==> src/rtl/mips_if_pkg.sv <==
// Shared types for the MIPS32 instruction-fetch stage: NOP encoding, fetch-queue entry
// and fetch FSM states.
package mips_if_pkg;

  localparam logic [31:0] MIPS_NOP = 32'h0000_0000;

  typedef struct packed {
    logic [31:0] instr;
    logic [31:0] pc4;
  } fetch_entry_t;

  typedef enum logic [1:0] {
    S_BOOT = 2'd0,
    S_RUN  = 2'd1,
    S_HALT = 2'd2
  } fetch_state_t;

endpackage

==> src/rtl/if_fetch_queue.sv <==
// Synchronous FIFO of fetch entries. Flush beats push, pop on empty is ignored, and a
// push alongside a pop is accepted even when full.
module if_fetch_queue
  import mips_if_pkg::*;
#(
  parameter int DEPTH = 2
) (
  input  logic         clk,
  input  logic         rst,
  input  logic         push,
  input  logic         pop,
  input  logic         flush,
  input  fetch_entry_t push_data,
  output fetch_entry_t head,
  output logic         full,
  output logic         empty
);

  localparam int AW = $clog2(DEPTH);

  // Pointers carry one extra wrap bit so full and empty are distinguishable.
  logic [AW:0]  wr_ptr;
  logic [AW:0]  rd_ptr;
  fetch_entry_t slots [DEPTH];
  logic         do_push;
  logic         do_pop;

  assign empty   = (wr_ptr == rd_ptr);
  assign full    = (wr_ptr[AW] != rd_ptr[AW]) && (wr_ptr[AW-1:0] == rd_ptr[AW-1:0]);
  assign do_pop  = pop && !empty && !flush;
  assign do_push = push && !flush && (!full || do_pop);
  assign head    = slots[rd_ptr[AW-1:0]];

  always_ff @(posedge clk or posedge rst) begin
    if (rst) begin
      wr_ptr <= '0;
      rd_ptr <= '0;
    end else if (flush) begin
      wr_ptr <= '0;
      rd_ptr <= '0;
    end else begin
      if (do_push) wr_ptr <= wr_ptr + (AW+1)'(1);
      if (do_pop)  rd_ptr <= rd_ptr + (AW+1)'(1);
    end
  end

  always_ff @(posedge clk) begin
    if (do_push) slots[wr_ptr[AW-1:0]] <= push_data;
  end

endmodule

==> src/rtl/if_fetch_unit.sv <==
// MIPS32 instruction-fetch unit: PC register, fetch FSM and redirect handling feeding a
// small fetch queue. Optional macro FETCH_BOUNDS_CHECK_EN adds the Fetch_Fault bounds check.
module if_fetch_unit
  import mips_if_pkg::*;
#(
  parameter logic [31:0] PC_RESET    = 32'h0000_0000,
  parameter int          QUEUE_DEPTH = 2,
  parameter int          IMEM_WORDS  = 1024
) (
  input  logic        Clk,
  input  logic        Reset,
  output logic [31:0] PC_IF,
  input  logic [31:0] Instruction_IF,
  input  logic        Branch_Taken,
  input  logic [31:0] Branch_Target,
  input  logic        Halt,
  output logic [31:0] Instr_ID,
  output logic [31:0] PC4_ID,
  output logic        Valid_ID,
  input  logic        Ready_ID
`ifdef FETCH_BOUNDS_CHECK_EN
  ,
  output logic        Fetch_Fault
`endif
);

  // ID handshake: an entry transfers in any cycle where Valid_ID && Ready_ID at the rising
  // edge; Valid_ID never depends on Ready_ID, and a redirect does not void that transfer.

  logic [31:0]  pc;
  logic [31:0]  pc4;
  fetch_state_t state;
  logic         fetch;
  logic         pop;
  logic         full;
  logic         empty;
  fetch_entry_t push_entry;
  fetch_entry_t head;
  logic         unused_target_lsbs;

  assign unused_target_lsbs = ^Branch_Target[1:0];
  assign pc4   = pc + 32'd4;
  assign PC_IF = {2'b00, pc[31:2]};
  assign pop   = !empty && Ready_ID;
  assign fetch = (state == S_RUN) && !Halt && !Branch_Taken && (!full || pop);

`ifdef FETCH_BOUNDS_CHECK_EN
  logic fault;
  logic out_of_range;
  logic fault_now;

  assign out_of_range     = ({2'b00, pc[31:2]} >= 32'(IMEM_WORDS));
  assign fault_now        = fetch && out_of_range;
  assign push_entry.instr = out_of_range ? MIPS_NOP : Instruction_IF;
  assign Fetch_Fault      = fault;
`else
  localparam int unused_imem_words = IMEM_WORDS;
  assign push_entry.instr = Instruction_IF;
`endif
  assign push_entry.pc4 = pc4;

  always_ff @(posedge Clk or posedge Reset) begin
    if (Reset) begin
      pc <= PC_RESET;
    end else if (Branch_Taken) begin
      pc <= {Branch_Target[31:2], 2'b00};
    end else if (fetch) begin
      pc <= pc4;
    end
  end

  always_ff @(posedge Clk or posedge Reset) begin
    if (Reset) begin
      state <= S_BOOT;
`ifdef FETCH_BOUNDS_CHECK_EN
      fault <= 1'b0;
`endif
    end else begin
      case (state)
        S_BOOT:  state <= S_RUN;
        S_RUN:   if (Halt)  state <= S_HALT;
        S_HALT:  if (!Halt) state <= S_RUN;
        default: state <= S_BOOT;
      endcase
`ifdef FETCH_BOUNDS_CHECK_EN
      // A bounds fault parks the FSM in S_HALT until the next reset.
      if (fault_now) fault <= 1'b1;
      if (fault_now || fault) state <= S_HALT;
`endif
    end
  end

  if_fetch_queue #(
    .DEPTH(QUEUE_DEPTH)
  ) u_queue (
    .clk      (Clk),
    .rst      (Reset),
    .push     (fetch),
    .pop      (pop),
    .flush    (Branch_Taken),
    .push_data(push_entry),
    .head     (head),
    .full     (full),
    .empty    (empty)
  );

  assign Valid_ID = !empty;
  assign Instr_ID = empty ? 32'h0 : head.instr;
  assign PC4_ID   = empty ? 32'h0 : head.pc4;

endmodule

==> config.mk <==
export PLATFORM = ihp-sg13g2
export DESIGN_NAME = if_fetch_unit
export DESIGN_NICKNAME = d
export VERILOG_FILES = /design/src/rtl/mips_if_pkg.sv /design/src/rtl/if_fetch_queue.sv /design/src/rtl/if_fetch_unit.sv
export SDC_FILE = /design/constraint.sdc
export NUM_CORES = 1
export LEC_CHECK = 0
export BUFFER_PORTS_ARGS = -buffer_cell sg13g2_buf_2
export CAP_MARGIN = 20
export CORE_MARGIN = 18
export CORE_UTILIZATION = 35
export CTS_CLUSTER_DIAMETER = 120
export DETAILED_ROUTE_END_ITERATION = 8
export PLACE_DENSITY = 0.55
export SYNTH_ARGS = -nofsm -noshare
export SYNTH_HDL_FRONTEND = slang
export SYNTH_SLANG_ARGS = --single-unit
==> constraint.sdc <==
create_clock -name Clk -period 2.1 [get_ports Clk]
set_input_delay 0.42 -clock Clk [delete_from_list [all_inputs] [get_ports Clk]]
set_output_delay 0.42 -clock Clk [all_outputs]
set_load 0.02 [all_outputs]
* Word-level counts from Yosys, hierarchy flattened
Memories as Yosys holds them, arrays and structs flattened.
Cells that the tools add are included.
** Word-level totals
- Flip-flop bits (word level) :: 38
- Input port bits :: 69
- Memories kept :: 1
- Memory bits (writable) :: 128
** Memory list
- u_queue.slots :: words 2, bits a word 64, read ports 1, clocked after memory_dff 0, wr ports 1, line if_fetch_queue.sv:24 : fetch_entry_t slots [DEPTH];
** Operators by class
- Equal/unequal tests :: 7
- Add/sub/neg operators :: 3
- Reduce and logical (&&, ||, !) cells :: 20
- Mux-type cells :: 13
** Operator list (count)
- 32-bit two-way mux :: 4
- 32-bit by 3-bit adder with 32-bit output (second input constant) :: 1
- 2-bit two-way mux :: 6
- 1-bit logical AND :: 9
- 2-bit case mux with 3 select lines :: 1
- 2-bit nonzero test :: 3
- 2-bit by 1-bit adder with 2-bit output (second input constant) :: 2
- 1-bit logical NOT :: 4
- 2-bit inequality test (second input constant) :: 2
- 2-bit by 1-bit equality test with 1-bit output (second input constant) :: 1
- 2-bit equality test :: 1
- 2-bit equality test (second input constant) :: 1
- 2-bit logical NOT :: 1
- 1-bit logical OR :: 2
- 1-bit two-way mux :: 2
- 2-bit AND reduction :: 1
- 1-bit equality test :: 1
- 1-bit inequality test :: 1

* Depth between registers and ports, before layout
Gate-level depths: netlist (run 1).
- Depth in word-level cells :: 9
- Gate-level depth with buffers :: 9
- Gate-level depth less buffers :: 6

* By module
Synthesis (run 1) repeated with hierarchy kept, for this count alone.
** Second synthesis, totals
- Cells, all modules :: 783
- Area, all modules :: 15999.3 um^2
** Modules (own cells, without submodules)
- if_fetch_queue :: area each 10821.1 um^2, cells an instance 386, times used 1, sequential area each 6466.5 um^2
- if_fetch_unit :: area each 5178.2 um^2, cells an instance 397, times used 1, sequential area each 1567.6 um^2

* Least setup slack after synthesis (run 1)
Ideal clock, no wire load.
- Kind :: register -> register
- Start point :: register pc[2]
- End point :: memory u_queue.slots[1][27] (netlist bit)
- Clock period less this slack :: 1.411 ns
- Setup slack :: 0.689 ns
- Arrival time :: 1.287 ns
- Library setup time :: 0.124 ns
- Path buffers :: 3
- Cell stages (with the launch flop) :: 9
- Cell sequence :: dfrbpq_1 -> buf_8 -> nand4_1 -> buf_4 -> nor4_2 -> and3_1 -> buf_8 -> xnor2_1 -> o21ai_1
** Between the ends
- Longest elaborated chain between the ends :: 1
** RTL lines
- start, declared :: line if_fetch_unit.sv:30 : logic [31:0] pc;
- start signal, assigned :: line if_fetch_unit.sv:66 : pc <= {Branch_Target[31:2], 2'b00};
- start signal, assigned :: line if_fetch_unit.sv:68 : pc <= pc4;
- 32-bit by 3-bit adder with 32-bit output :: line if_fetch_unit.sv:42 : assign pc4 = pc + 32'd4;
- end, declared :: line if_fetch_queue.sv:24
Every way passes these cells.

* Final worst setup path (run 1)
- Start point :: register u_queue.rd_ptr[0]
- End point :: output Instr_ID[3]
** Between the ends
- Longest elaborated chain between the ends :: 2
- Elaborated cells between the ends (all ways) :: 3
- Classes of those cells :: eq/ne (1); mux (1); memory (1)
** RTL lines
- start, declared :: line if_fetch_queue.sv:23 : logic [AW:0] rd_ptr;
- start signal, assigned :: line if_fetch_queue.sv:43 : if (do_pop) rd_ptr <= rd_ptr + (AW+1)'(1);
- memory 2 x 64 bit / 2-bit equality test (equally long branches)
- 32-bit two-way mux (*) :: line if_fetch_unit.sv:108 : assign Instr_ID = empty ? 32'h0 : head.instr;
- end, declared :: line if_fetch_unit.sv:17 : output logic [31:0] Instr_ID,
Every way passes the cells marked *; elsewhere a longest branch is shown, timed or not.

==> reports/qor.txt, run 1 <==
fillers -> 2569
Post-DRT Antenna Nets -> 0
CP dominant cell by count -> buf_2
Overflow after GRT -> 0
HP Class -> primary input to flip-flop
Fin. Hold Viols -> 0
crit path cell chain -> buf_2, buf_1, buf_2, buf_1, nor2b_1, a21oi_1, nor2_1, buf_2
die area -> 59420 um^2
Final Cell Area -> 18890 um^2
number of global-route vias before repair -> 6938
# clock sinks -> 160
crit path max-delay cell type -> dfrbpq_2
vias per cell -> 5.348
DIE WIDTH -> 243.8 um
Num CTS Buffers -> 49
synth cell count leaders -> 160 x dfrbpq_1, 87 x mux2_1, 79 x nand2_1
mux cell area share after synthesis -> 10.45%
n_taps -> 0
# rows -> 54
final period utilization -> 91.94%
ratio of cells with drive above 1 in the final layout -> 18.92%
syn avg cell area -> 17.63 um^2
WP buf/inv -> 5
Synth Cell Area -> 15110 um^2
post-synthesis xor/xnor area fraction -> 5.092%
die span in y -> 243.8 um
min Tclk post-route -> 1.931 ns
RSZ-0062 raised after global routing -> false
Yosys top cell area share -> 51.88%
Nets -> 1271
largest net degree at the start of global routing -> 17
Final Wtd Congestion -> 0.5079
skew final -> 0.01843 ns
CTS clk-pin slew, worst paths -> 0.03 ns
initial antenna violation count -> 0
LEAKAGE -> 1574 nW
first-pass GRT wire length -> 45.37 mm
IO Count -> 166
hpwl dp -> 23.36 mm
number of standard cells after synthesis -> 857
H-tree levels -> 5
critical path launch point type -> flip-flop
largest stage delay on the critical path -> 0.23 ns
CP required -> 1.68 ns
final setup vio count -> 0
routed length per placed instance -> 24.50 um
number of max-cap violations -> 0
area grow syn2layout -> 25.04%
Total GRT Usage -> 6.608%
Slew Limit Headroom -> 86.65%
Seq cells post-synth -> 160
Slew Limit Fails -> 0
Initial DRC Count -> 228
area of the multi-input gates -> 6390 um^2
routed wire length -> 29.40 mm
TritonCTS clock tree -> done
post-synth cell types -> 30
Max clock buf depth -> 3
post-synthesis compound-gate area fraction -> 8.357%
status -> finished, violations left
main flop type after synthesis -> dfrbpq_1
max-fanout violation count -> 1
placed inst area -> 17380 um^2
VDD IR-drop max -> 0.01691 V
main combinational cell family by area after synthesis -> simple AND/OR/NAND/NOR gates
final core utilization -> 44.63%
post-synthesis simple-gate area fraction -> 18.40%
Seq/Total Area, Yosys -> 51.88%
Register Area -> 7840 um^2
Highest Clock Rate -> 517.9 MHz
CP Capture Type -> primary output
Synthesis Warnings -> 1
Crit Path Category -> flip-flop to primary output
PortBufs -> 159
Initial Util -> 35.70%
Crit Path Max Fanout -> 8
Ant. Diodes -> 0
CP arrival -> 1.51 ns
TNS Setup -> 0 ns
failing checks -> fanout limit
top post-synthesis cells by area -> dfrbpq_1 52%, mux2_1 10%, nor2b_1 4.3%, o21ai_1 4.0%, a21oi_1 4.0%
CP delay by family, top -> buffers and inverters
Worst-Skew Late Latency -> 0.38 ns
DRT Pass-1 Iters -> 4
via count -> 6417
most frequent cell after synthesis -> dfrbpq_1
Pwr Density -> 682.4 nW/um^2
area of the core -> 42330 um^2
dominant cell type by area after synthesis -> dfrbpq_1
Worst-Margin Slew -> 0.3347 ns
Root Driver -> buf_8
DRC Markers -> 0
[kinds of logic (layout without fill, tap and decap cells)]
family                    Yosys count  count (layout)
DFF                               160             160
other                               2             128
xor gates and xnor gates           53              53
and+or+nand+nor                   322             322
AOI/OAI and AO/OA                 138             138
buffers and inverters              95             312
muxes                              87              87
[metal layers]
layer   share of wire (%)  vias to the layer above  GRT usage, %  wire, um
Metal5                  0                        -             0         0
Metal4               0.68                        0             0       199
Metal3                 49                       38         11.87     14450
Metal2                 50                     2807         14.80     14750
Metal1                  -                     3572             -         -
[where the power goes]
part	switching, mW	total, mW	internal [mW]
logic	1.85	3.42	1.58
clock network	1.01	3.27	2.26
registers	0.408	6.19	5.79
[stage by stage]
stage,cells,total power [mW],hold WS [ns],setup slack (ns)
final,1200,12.89,0.2111,0.1693
after CTS,1200,13.05,0.1879,0.006423
after global routing,1200,13.63,0.1602,0.0003992
after floorplan,983,8.491,0.2605,0.6887
after detailed placement,1151,9.724,0.2745,0.3032
after global placement,1151,9.692,0.2684,0.3317
[layout by cell type, fill, tap and decap left out, drive strengths merged]
cell type / synthesis / layout
buf: 83 / 300
dfrbpq: 160 / 160
tiehi: 1 / 124
mux2: 87 / 87
nand2: 79 / 79
nor2: 75 / 75
nor2b: 72 / 72
o21ai: 67 / 67
a21oi: 66 / 66
nand3: 38 / 38
xor2: 27 / 27
xnor2: 26 / 26
nand4: 23 / 23
inv: 12 / 12
nor3: 11 / 11
and2: 8 / 8
or4: 7 / 7
a22oi: 4 / 4
tielo: 1 / 4
and4: 2 / 2
nand3b: 2 / 2
nor4: 2 / 2
and3: 2 / 2
nand2b: 1 / 1
a21o: 1 / 1
[registers in the layout, indices dropped and copies added, names as in the netlist]
name / count
u_queue.rd_ptr: 2
u_queue.slots: 124
state: 2
u_queue.wr_ptr: 2
pc: 30
[path summary, 6_finish.rpt]
check                                               start                              to  slack, ns  depth (start not counted)
setup / recovery            u_queue.rd_ptr[0]$_DFFE_PP0P_                     Instr_ID[3]       0.17                          8
setup reg to reg                        pc[3]$_DFFE_PP0P_  u_queue.slots[1][23]$_DFFE_PP_       0.33                          6
hold / removal                                       Halt            state[0]$_DFFE_PP0P_       0.21                          2
hold reg to reg            u_queue.slots[0][26]$_DFFE_PP_  u_queue.slots[0][26]$_DFFE_PP_       0.28                          2
min in group asynchronous                           Reset            state[1]$_DFFE_PP0P_       0.39                          2
max in group asynchronous                           Reset              pc[29]$_DFFE_PP0P_       1.23                          4
[final cells by class]
| type | count | share of cell area (%) |
|---|---|---|
| clock buffers | 49 | 7.962 |
| inverters | 12 | 0.3458 |
| multi-input cells | 600 | 33.83 |
| flip-flops and latches | 160 | 41.50 |
| tie cells | 128 | 4.917 |
| repair buffers | 251 | 11.45 |
[worst reg2reg max path, stage by stage, from the launching register on]
cell	delay [ns]
dfrbpq_1	0.25
nand4_1	0.30
buf_1	0.21
nor2_1	0.29
nand3_1	0.31
xor2_1	0.18
o21ai_1	0.11
[what timing repair did]
action                     4_1_cts  5_1_grt
hold buffers                     0        0
setup endpoints to repair       16       26
gates resized for setup          3        3
setup buffers                    0        0
Power figures use the tool's default switching activity.
==> run 2: changes to the inputs <==
CTS_BUF_LIST = sg13g2_buf_2 sg13g2_buf_4 sg13g2_buf_8   (was unset)
==> run 2 against run 1 <==
  * The run still ends with fanout limit unresolved
  * Cell area shrank 1.8%
  * Sequential cell count unchanged
  * Worst hold slack gained 0.065 ns
  * Count of clock-buffer cells in the layout stayed put
  * Critical endpoint unchanged
  * Largest cell class unchanged
==> reports/qor.txt, run 2 (synthesis results as in run 1) <==
status -> finished, violations left
failing checks -> fanout limit
CP delay by family, top -> buffers and inverters
Overflow after GRT -> 0 (unchanged)
post-route setup slack -> 0.2361 ns (+0.06687 ns)
Metal2 Use GR -> 14.72% (-0.074 points)
DRC Markers -> 0 (unchanged)
Crit Path Category -> flip-flop to primary output
Worst-Margin Slew -> 0.3680 ns (+0.03333 ns)
VDD IR-drop max -> 0.01625 V (-3.9%)
CP Capture Type -> primary output
CP arrival -> 1.44 ns (-0.07 ns)
number of setup buffers added after CTS -> 0 (unchanged)
R2R depth -> 6 (unchanged)
Max clock buf depth -> 3 (unchanged)
Pwr Density -> 660.2 nW/um^2 (-3.3%)
# rows -> 54 (unchanged)
Initial DRC Count -> 203 (-11%)
max-fanout violation count -> 1 (unchanged)
WP buf/inv -> 5 (unchanged)
final setup vio count -> 0 (unchanged)
ratio of cells with drive above 1 in the final layout -> 19.00% (+0.083 points)
initial antenna violation count -> 0 (unchanged)
largest stage delay on the critical path -> 0.23 ns (about the same)
total chip power -> 12.24 mW (-5.0%)
Slew Limit Headroom -> 85.32% (-1.3 points)
Crit Path Max Fanout -> 8 (unchanged)
Total GRT Usage -> 6.591% (-0.016 points)
crit path cell chain -> buf_2, buf_1, buf_2, buf_1, nor2b_1, a21oi_1, nor2_1, buf_2
skew final -> 0.004329 ns (-0.01410 ns)
Setup WS pre-CTS -> 0.3032 ns (unchanged)
fillers -> 2605 (+1.4%)
Initial Util -> 35.70% (unchanged)
Num CTS Buffers -> 49 (unchanged)
DIE WIDTH -> 243.8 um (unchanged)
Highest Clock Rate -> 536.5 MHz (+3.6%)
area grow syn2layout -> 22.75%
area of the core -> 42330 um^2 (unchanged)
DRT Pass-1 Iters -> 4 (unchanged)
Slew Limit Fails -> 0 (unchanged)
die area -> 59420 um^2 (unchanged)
largest net degree at the start of global routing -> 17 (unchanged)
Metal4 Use GR -> 0% (unchanged)
PortBufs -> 159 (unchanged)
TNS Setup -> 0 ns (unchanged)
H-tree levels -> 5 (unchanged)
vias per cell -> 5.372 (+0.45%)
first-pass GRT wire length -> 45.24 mm (-0.29%)
IO Count -> 166 (unchanged)
crit path max-delay cell type -> dfrbpq_2
most frequent cells in the layout -> 172 x buf_2, 159 x dfrbpq_1, 124 x tiehi, 87 x mux2_1, 79 x nand2_1
hold path cells -> 2 (unchanged)
number of global-route vias before repair -> 6928 (-0.14%)
GR Util Metal3 -> 11.87% (unchanged)
routed wire length -> 29.40 mm (about the same)
Ant. Diodes -> 0 (unchanged)
Worst path depth -> 8 (unchanged)
die span in y -> 243.8 um (unchanged)
LEAKAGE -> 1583 nW (+0.56%)
Worst-Skew Late Latency -> 0.30 ns (-0.08 ns)
critical path launch point type -> flip-flop
Post-DRT Antenna Nets -> 0 (unchanged)
max FFs per register -> 124 (unchanged)
commonest non-fill, non-tap cell in the layout -> buf_2
CP dominant cell by count -> buf_2
Nets -> 1271 (unchanged)
n_taps -> 0 (unchanged)
TritonCTS clock tree -> done
CP required -> 1.68 ns (about the same)
GR peak layer -> Metal2
final period utilization -> 88.76% (-3.2 points)
Fin. Hold Viols -> 0 (unchanged)
CTS clk-pin slew, worst paths -> 0.03 ns (about the same)
min Tclk post-route -> 1.864 ns (-0.06687 ns)
Final Wtd Congestion -> 0.5079 (unchanged)
routed length per placed instance -> 24.50 um (about the same)
Root Driver -> buf_8
# clock sinks -> 160 (unchanged)
via count -> 6446 (+0.45%)
hpwl dp -> 23.36 mm (unchanged)
number of max-cap violations -> 0 (unchanged)
RSZ-0062 raised after global routing -> false
HP Class -> primary input to flip-flop
==> run 2: per-layer routing <==
| layer | vias up | wire, um |
|---|---|---|
| Metal3 | 52 | 14520 |
| Metal2 | 2824 | 14680 |
| Metal1 | 3570 | - |
| Metal5 | - | 0 |
| Metal4 | 0 | 198 |
==> run 2: worst register-to-register path: cells and delay by family, from the launching register on <==
family | cells | stage delay, ns
buffers and inverters | 1 | 0.20
XOR/XNOR | 1 | 0.18
AND/OR/NAND/NOR | 3 | 0.87
AO/OA/AOI/OAI | 1 | 0.11
flip-flops | 1 | 0.25
==> run 2: timing repair <==
| item | 4_1_cts | 5_1_grt |
|---|---|---|
| hold buffers | 0 | 0 |
| gates resized for setup | 0 | 7 |
| endpoints found under the setup margin | 0 | 21 |
==> run 2: cell type report <==
type / instances / area [um^2] / area share, %
Sequential cell: 160 / 7840 / 42.28
Multi-Input combinational cell: 600 / 6390 / 34.46
Timing Repair Buffer: 251 / 2165 / 11.67
Clock buffer: 49 / 1156 / 6.232
Tie cell: 128 / 929.0 / 5.009
Inverter: 12 / 65.32 / 0.3522
==> run 2: final timing paths <==
kind	to	start	slack, ns
worst max-delay path	Instr_ID[3]	u_queue.rd_ptr[0]$_DFFE_PP0P_	0.24
worst min-delay path	state[0]$_DFFE_PP0P_	Halt	0.28
worst max register to register	u_queue.slots[1][23]$_DFFE_PP_	pc[3]$_DFFE_PP0P_	0.36
worst min register to register	u_queue.slots[0][9]$_DFFE_PP_	u_queue.slots[0][9]$_DFFE_PP_	0.28
max in group asynchronous	pc[29]$_DFFE_PP0P_	Reset	1.16
min in group asynchronous	state[1]$_DFFE_PP0P_	Reset	0.46
==> run 2: through the flow <==
step	area, um^2	utilization (%)	std cells	hold WS [ns]
6_report	18550	43.81	1200	0.2761
3_5_place_dp	17380	41.05	1151	0.2745
2_1_floorplan	16020	-	983	0.2605
3_3_place_gp	17380	41.05	1151	0.2684
4_1_cts	18530	43.78	1200	0.2538
5_1_grt	18550	43.81	1200	0.2543
==> run 2: power breakdown <==
group | total (mW) | internal [mW] | switching (mW)
Combinational | 3.42 | 1.58 | 1.85
Clock | 2.63 | 1.71 | 0.919
Sequential | 6.19 | 5.79 | 0.409
==> run 3: changes to the inputs <==
BUFFER_PORTS_ARGS = unset   (was -buffer_cell sg13g2_buf_2)
DONT_BUFFER_PORTS = 1   (was unset)
PLACE_DENSITY = 0.5   (was 0.55)
==> run 3 against run 2 <==
  * The run still ends with fanout limit unresolved
  * Count of clock-buffer cells in the layout unchanged
  * Sequential share of layout area rose by 3.4 points
  * Clock skew hardly changed
  * Utilization down 3.3 points
  * Register-to-register slack barely moved
  * First-iteration DRC count shrank 15%
  * Global-route usage hardly changed
  * Critical path type unchanged
==> reports/qor.txt, run 3 (synthesis results as in run 1) <==
crit path from -> u_queue.rd_ptr[0]$_DFFE_PP0P_
die span in y -> 243.8 um (unchanged)
LEAKAGE -> 1654 nW (+4.5%)
largest stage delay on the critical path -> 0.26 ns (+0.03 ns)
hpwl dp -> 23.00 mm (-1.5%)
Seq pwr share -> 52.5% (+1.9 points)
Max clock buf depth -> 3 (unchanged)
Clk pwr share -> 22.2% (+0.8 points)
DRC Markers -> 0 (unchanged)
HP Class -> primary input to flip-flop
max-fanout violation count -> 1 (unchanged)
n_taps -> 0 (unchanged)
FF-to-FF Start -> pc[5]$_DFFE_PP0P_
min Tclk post-route -> 1.915 ns (+0.05132 ns)
CP delay by family, top -> buffers and inverters
P_int -> 8.729 mW (-3.8%)
Crit Path Category -> flip-flop to primary output
commonest non-fill, non-tap cell in the layout -> dfrbpq_1
via count -> 5943 (-7.8%)
crit path cell chain -> buf_2, buf_1, buf_1, buf_1, a21oi_1, nor2_1
number of max-cap violations -> 0 (unchanged)
initial antenna violation count -> 0 (unchanged)
Initial DRC Count -> 172 (-15%)
skew final -> 0.004648 ns (+0.0003190 ns)
most frequent cells in the layout -> 160 x dfrbpq_1, 124 x tiehi, 87 x mux2_1, 79 x nand2_1, 79 x buf_1
TritonCTS clock tree -> done
VDD IR-drop max -> 0.005954 V (-63%)
final period utilization -> 91.20% (+2.4 points)
Switching Share -> 26.12% (+0.21 points)
Initial Util -> 35.70% (unchanged)
DRT Pass-1 Iters -> 4 (unchanged)
CP dominant cell by count -> buf_1
Highest Clock Rate -> 522.1 MHz (-2.7%)
Total GRT Usage -> 6.582% (-0.0098 points)
CP required -> 1.68 ns (about the same)
Ant. Diodes -> 0 (unchanged)
CP Capture Type -> primary output
Logic pwr share -> 25.3% (-2.7 points)
DIE WIDTH -> 243.8 um (unchanged)
Crit Path Max Fanout -> 8 (unchanged)
# rows -> 54 (unchanged)
number of setup buffers added after CTS -> 0 (unchanged)
failing checks -> fanout limit
# clock sinks -> 160 (unchanged)
max FFs per register -> 124 (unchanged)
Hold Crit Start -> Branch_Taken
ratio of cells with drive above 1 in the final layout -> 6.616% (-12 points)
status -> finished, violations left
area of the core -> 42330 um^2 (unchanged)
Pwr Density -> 688.5 nW/um^2 (+4.3%)
Worst-Margin Slew -> 0.3983 ns (+0.03022 ns)
Post-DRT Antenna Nets -> 0 (unchanged)
first-pass GRT wire length -> 44.26 mm (-2.2%)
crit path max-delay cell type -> dfrbpq_1
CP arrival -> 1.50 ns (+0.06 ns)
area grow syn2layout -> 13.61%
final core utilization -> 40.55% (-3.3 points)
CTS clk-pin slew, worst paths -> 0.03 ns (about the same)
Final Wtd Congestion -> 0.5153 (+1.5%)
H-tree levels -> 5 (unchanged)
Slew Limit Headroom -> 84.12% (-1.2 points)
Slew Limit Fails -> 0 (unchanged)
critical path launch point type -> flip-flop
Overflow after GRT -> 0 (unchanged)
Psw -> 3.087 mW (-2.7%)
TNS Setup -> 0 ns (unchanged)
Root Driver -> buf_8
routed wire length -> 29.22 mm (-0.60%)
Nets -> 1114 (-12%)
number of global-route vias before repair -> 6356 (-8.3%)
final setup vio count -> 0 (unchanged)
Hold Buf Count CTS -> 0 (unchanged)
routed length per placed instance -> 28.01 um (+14%)
largest net degree at the start of global routing -> 80 (+63)
Num CTS Buffers -> 49 (unchanged)
Fin. Hold Viols -> 0 (unchanged)
RSZ-0062 raised after global routing -> false
PortBufs -> 0 (-100%)
die area -> 59420 um^2 (unchanged)
WP buf/inv -> 4 (-1)
vias per cell -> 5.698 (+6.1%)
Worst-Skew Late Latency -> 0.30 ns (about the same)
IO Count -> 166 (unchanged)
==> run 3: cell type report <==
class | count | area (um^2)
clock buffer | 49 | 1156
inverter | 12 | 65.32
sequential | 160 | 7838
tie | 128 | 929.0
multi-input combinational | 600 | 6398
fill | 2655 | 25160
timing repair buffer | 94 | 778.4
==> run 3: power groups by stage <==
| stage | clock [mW] | sequential, mW | combinational (mW) |
|---|---|---|---|
| 3_3_place_gp | 0 | 6.25 | 3.01 |
| 6_report | 2.62 | 6.21 | 2.99 |
| 4_1_cts | 2.70 | 6.23 | 3.06 |
| 2_1_floorplan | 0 | 6.13 | 2.36 |
| 5_1_grt | 2.83 | 6.31 | 3.36 |
| 3_5_place_dp | 0 | 6.26 | 3.04 |
==> run 3: metal layers <==
layer	wire [um]	up-vias	global-route usage [%]
Metal5	0	-	0
Metal3	14630	14	11.97
Metal1	-	3266	-
Metal4	48	0	0
Metal2	14540	2663	14.55
==> run 3: worst paths after layout <==
check	end	depth (start not counted)	slack, ns
worst max register to register	pc[30]$_DFFE_PP0P_	6	0.37
worst min-delay path	u_queue.rd_ptr[1]$_DFFE_PP0P_	1	0.19
worst min register to register	u_queue.slots[0][12]$_DFFE_PP_	2	0.28
worst max-delay path	Instr_ID[23]	6	0.18
max in group asynchronous	u_queue.wr_ptr[0]$_DFFE_PP0P_	3	1.24
min in group asynchronous	pc[26]$_DFFE_PP0P_	1	0.46
==> run 3: timing repair <==
item | 4_1_cts | 5_1_grt
hold endpoints to repair | 0 | 0
gates resized for setup | 0 | 3
setup endpoints to repair | 0 | 4
==> run 3: stage by stage <==
step                hold WS [ns]  power (mW)  setup WS (ns)  area (um^2)  std cells
finish                    0.1865       11.82         0.1848        17160       1043
global route              0.1572       12.50        0.01976        17160       1043
CTS                       0.1609       11.99        0.03761        17160       1043
detailed placement        0.2740       9.303         0.3700        16000        994
global placement          0.2706       9.261         0.3761        16000        994
floorplan                 0.2605       8.491         0.6887        16020        983
==> run 3: worst reg2reg max path, stage delays in order, from the launching register on <==
cell	delay (ns)
dfrbpq_1	0.26
nand4_1	0.12
buf_1	0.19
nor4_2	0.39
nand3_1	0.38
o21ai_1	0.17
nand3_1	0.10
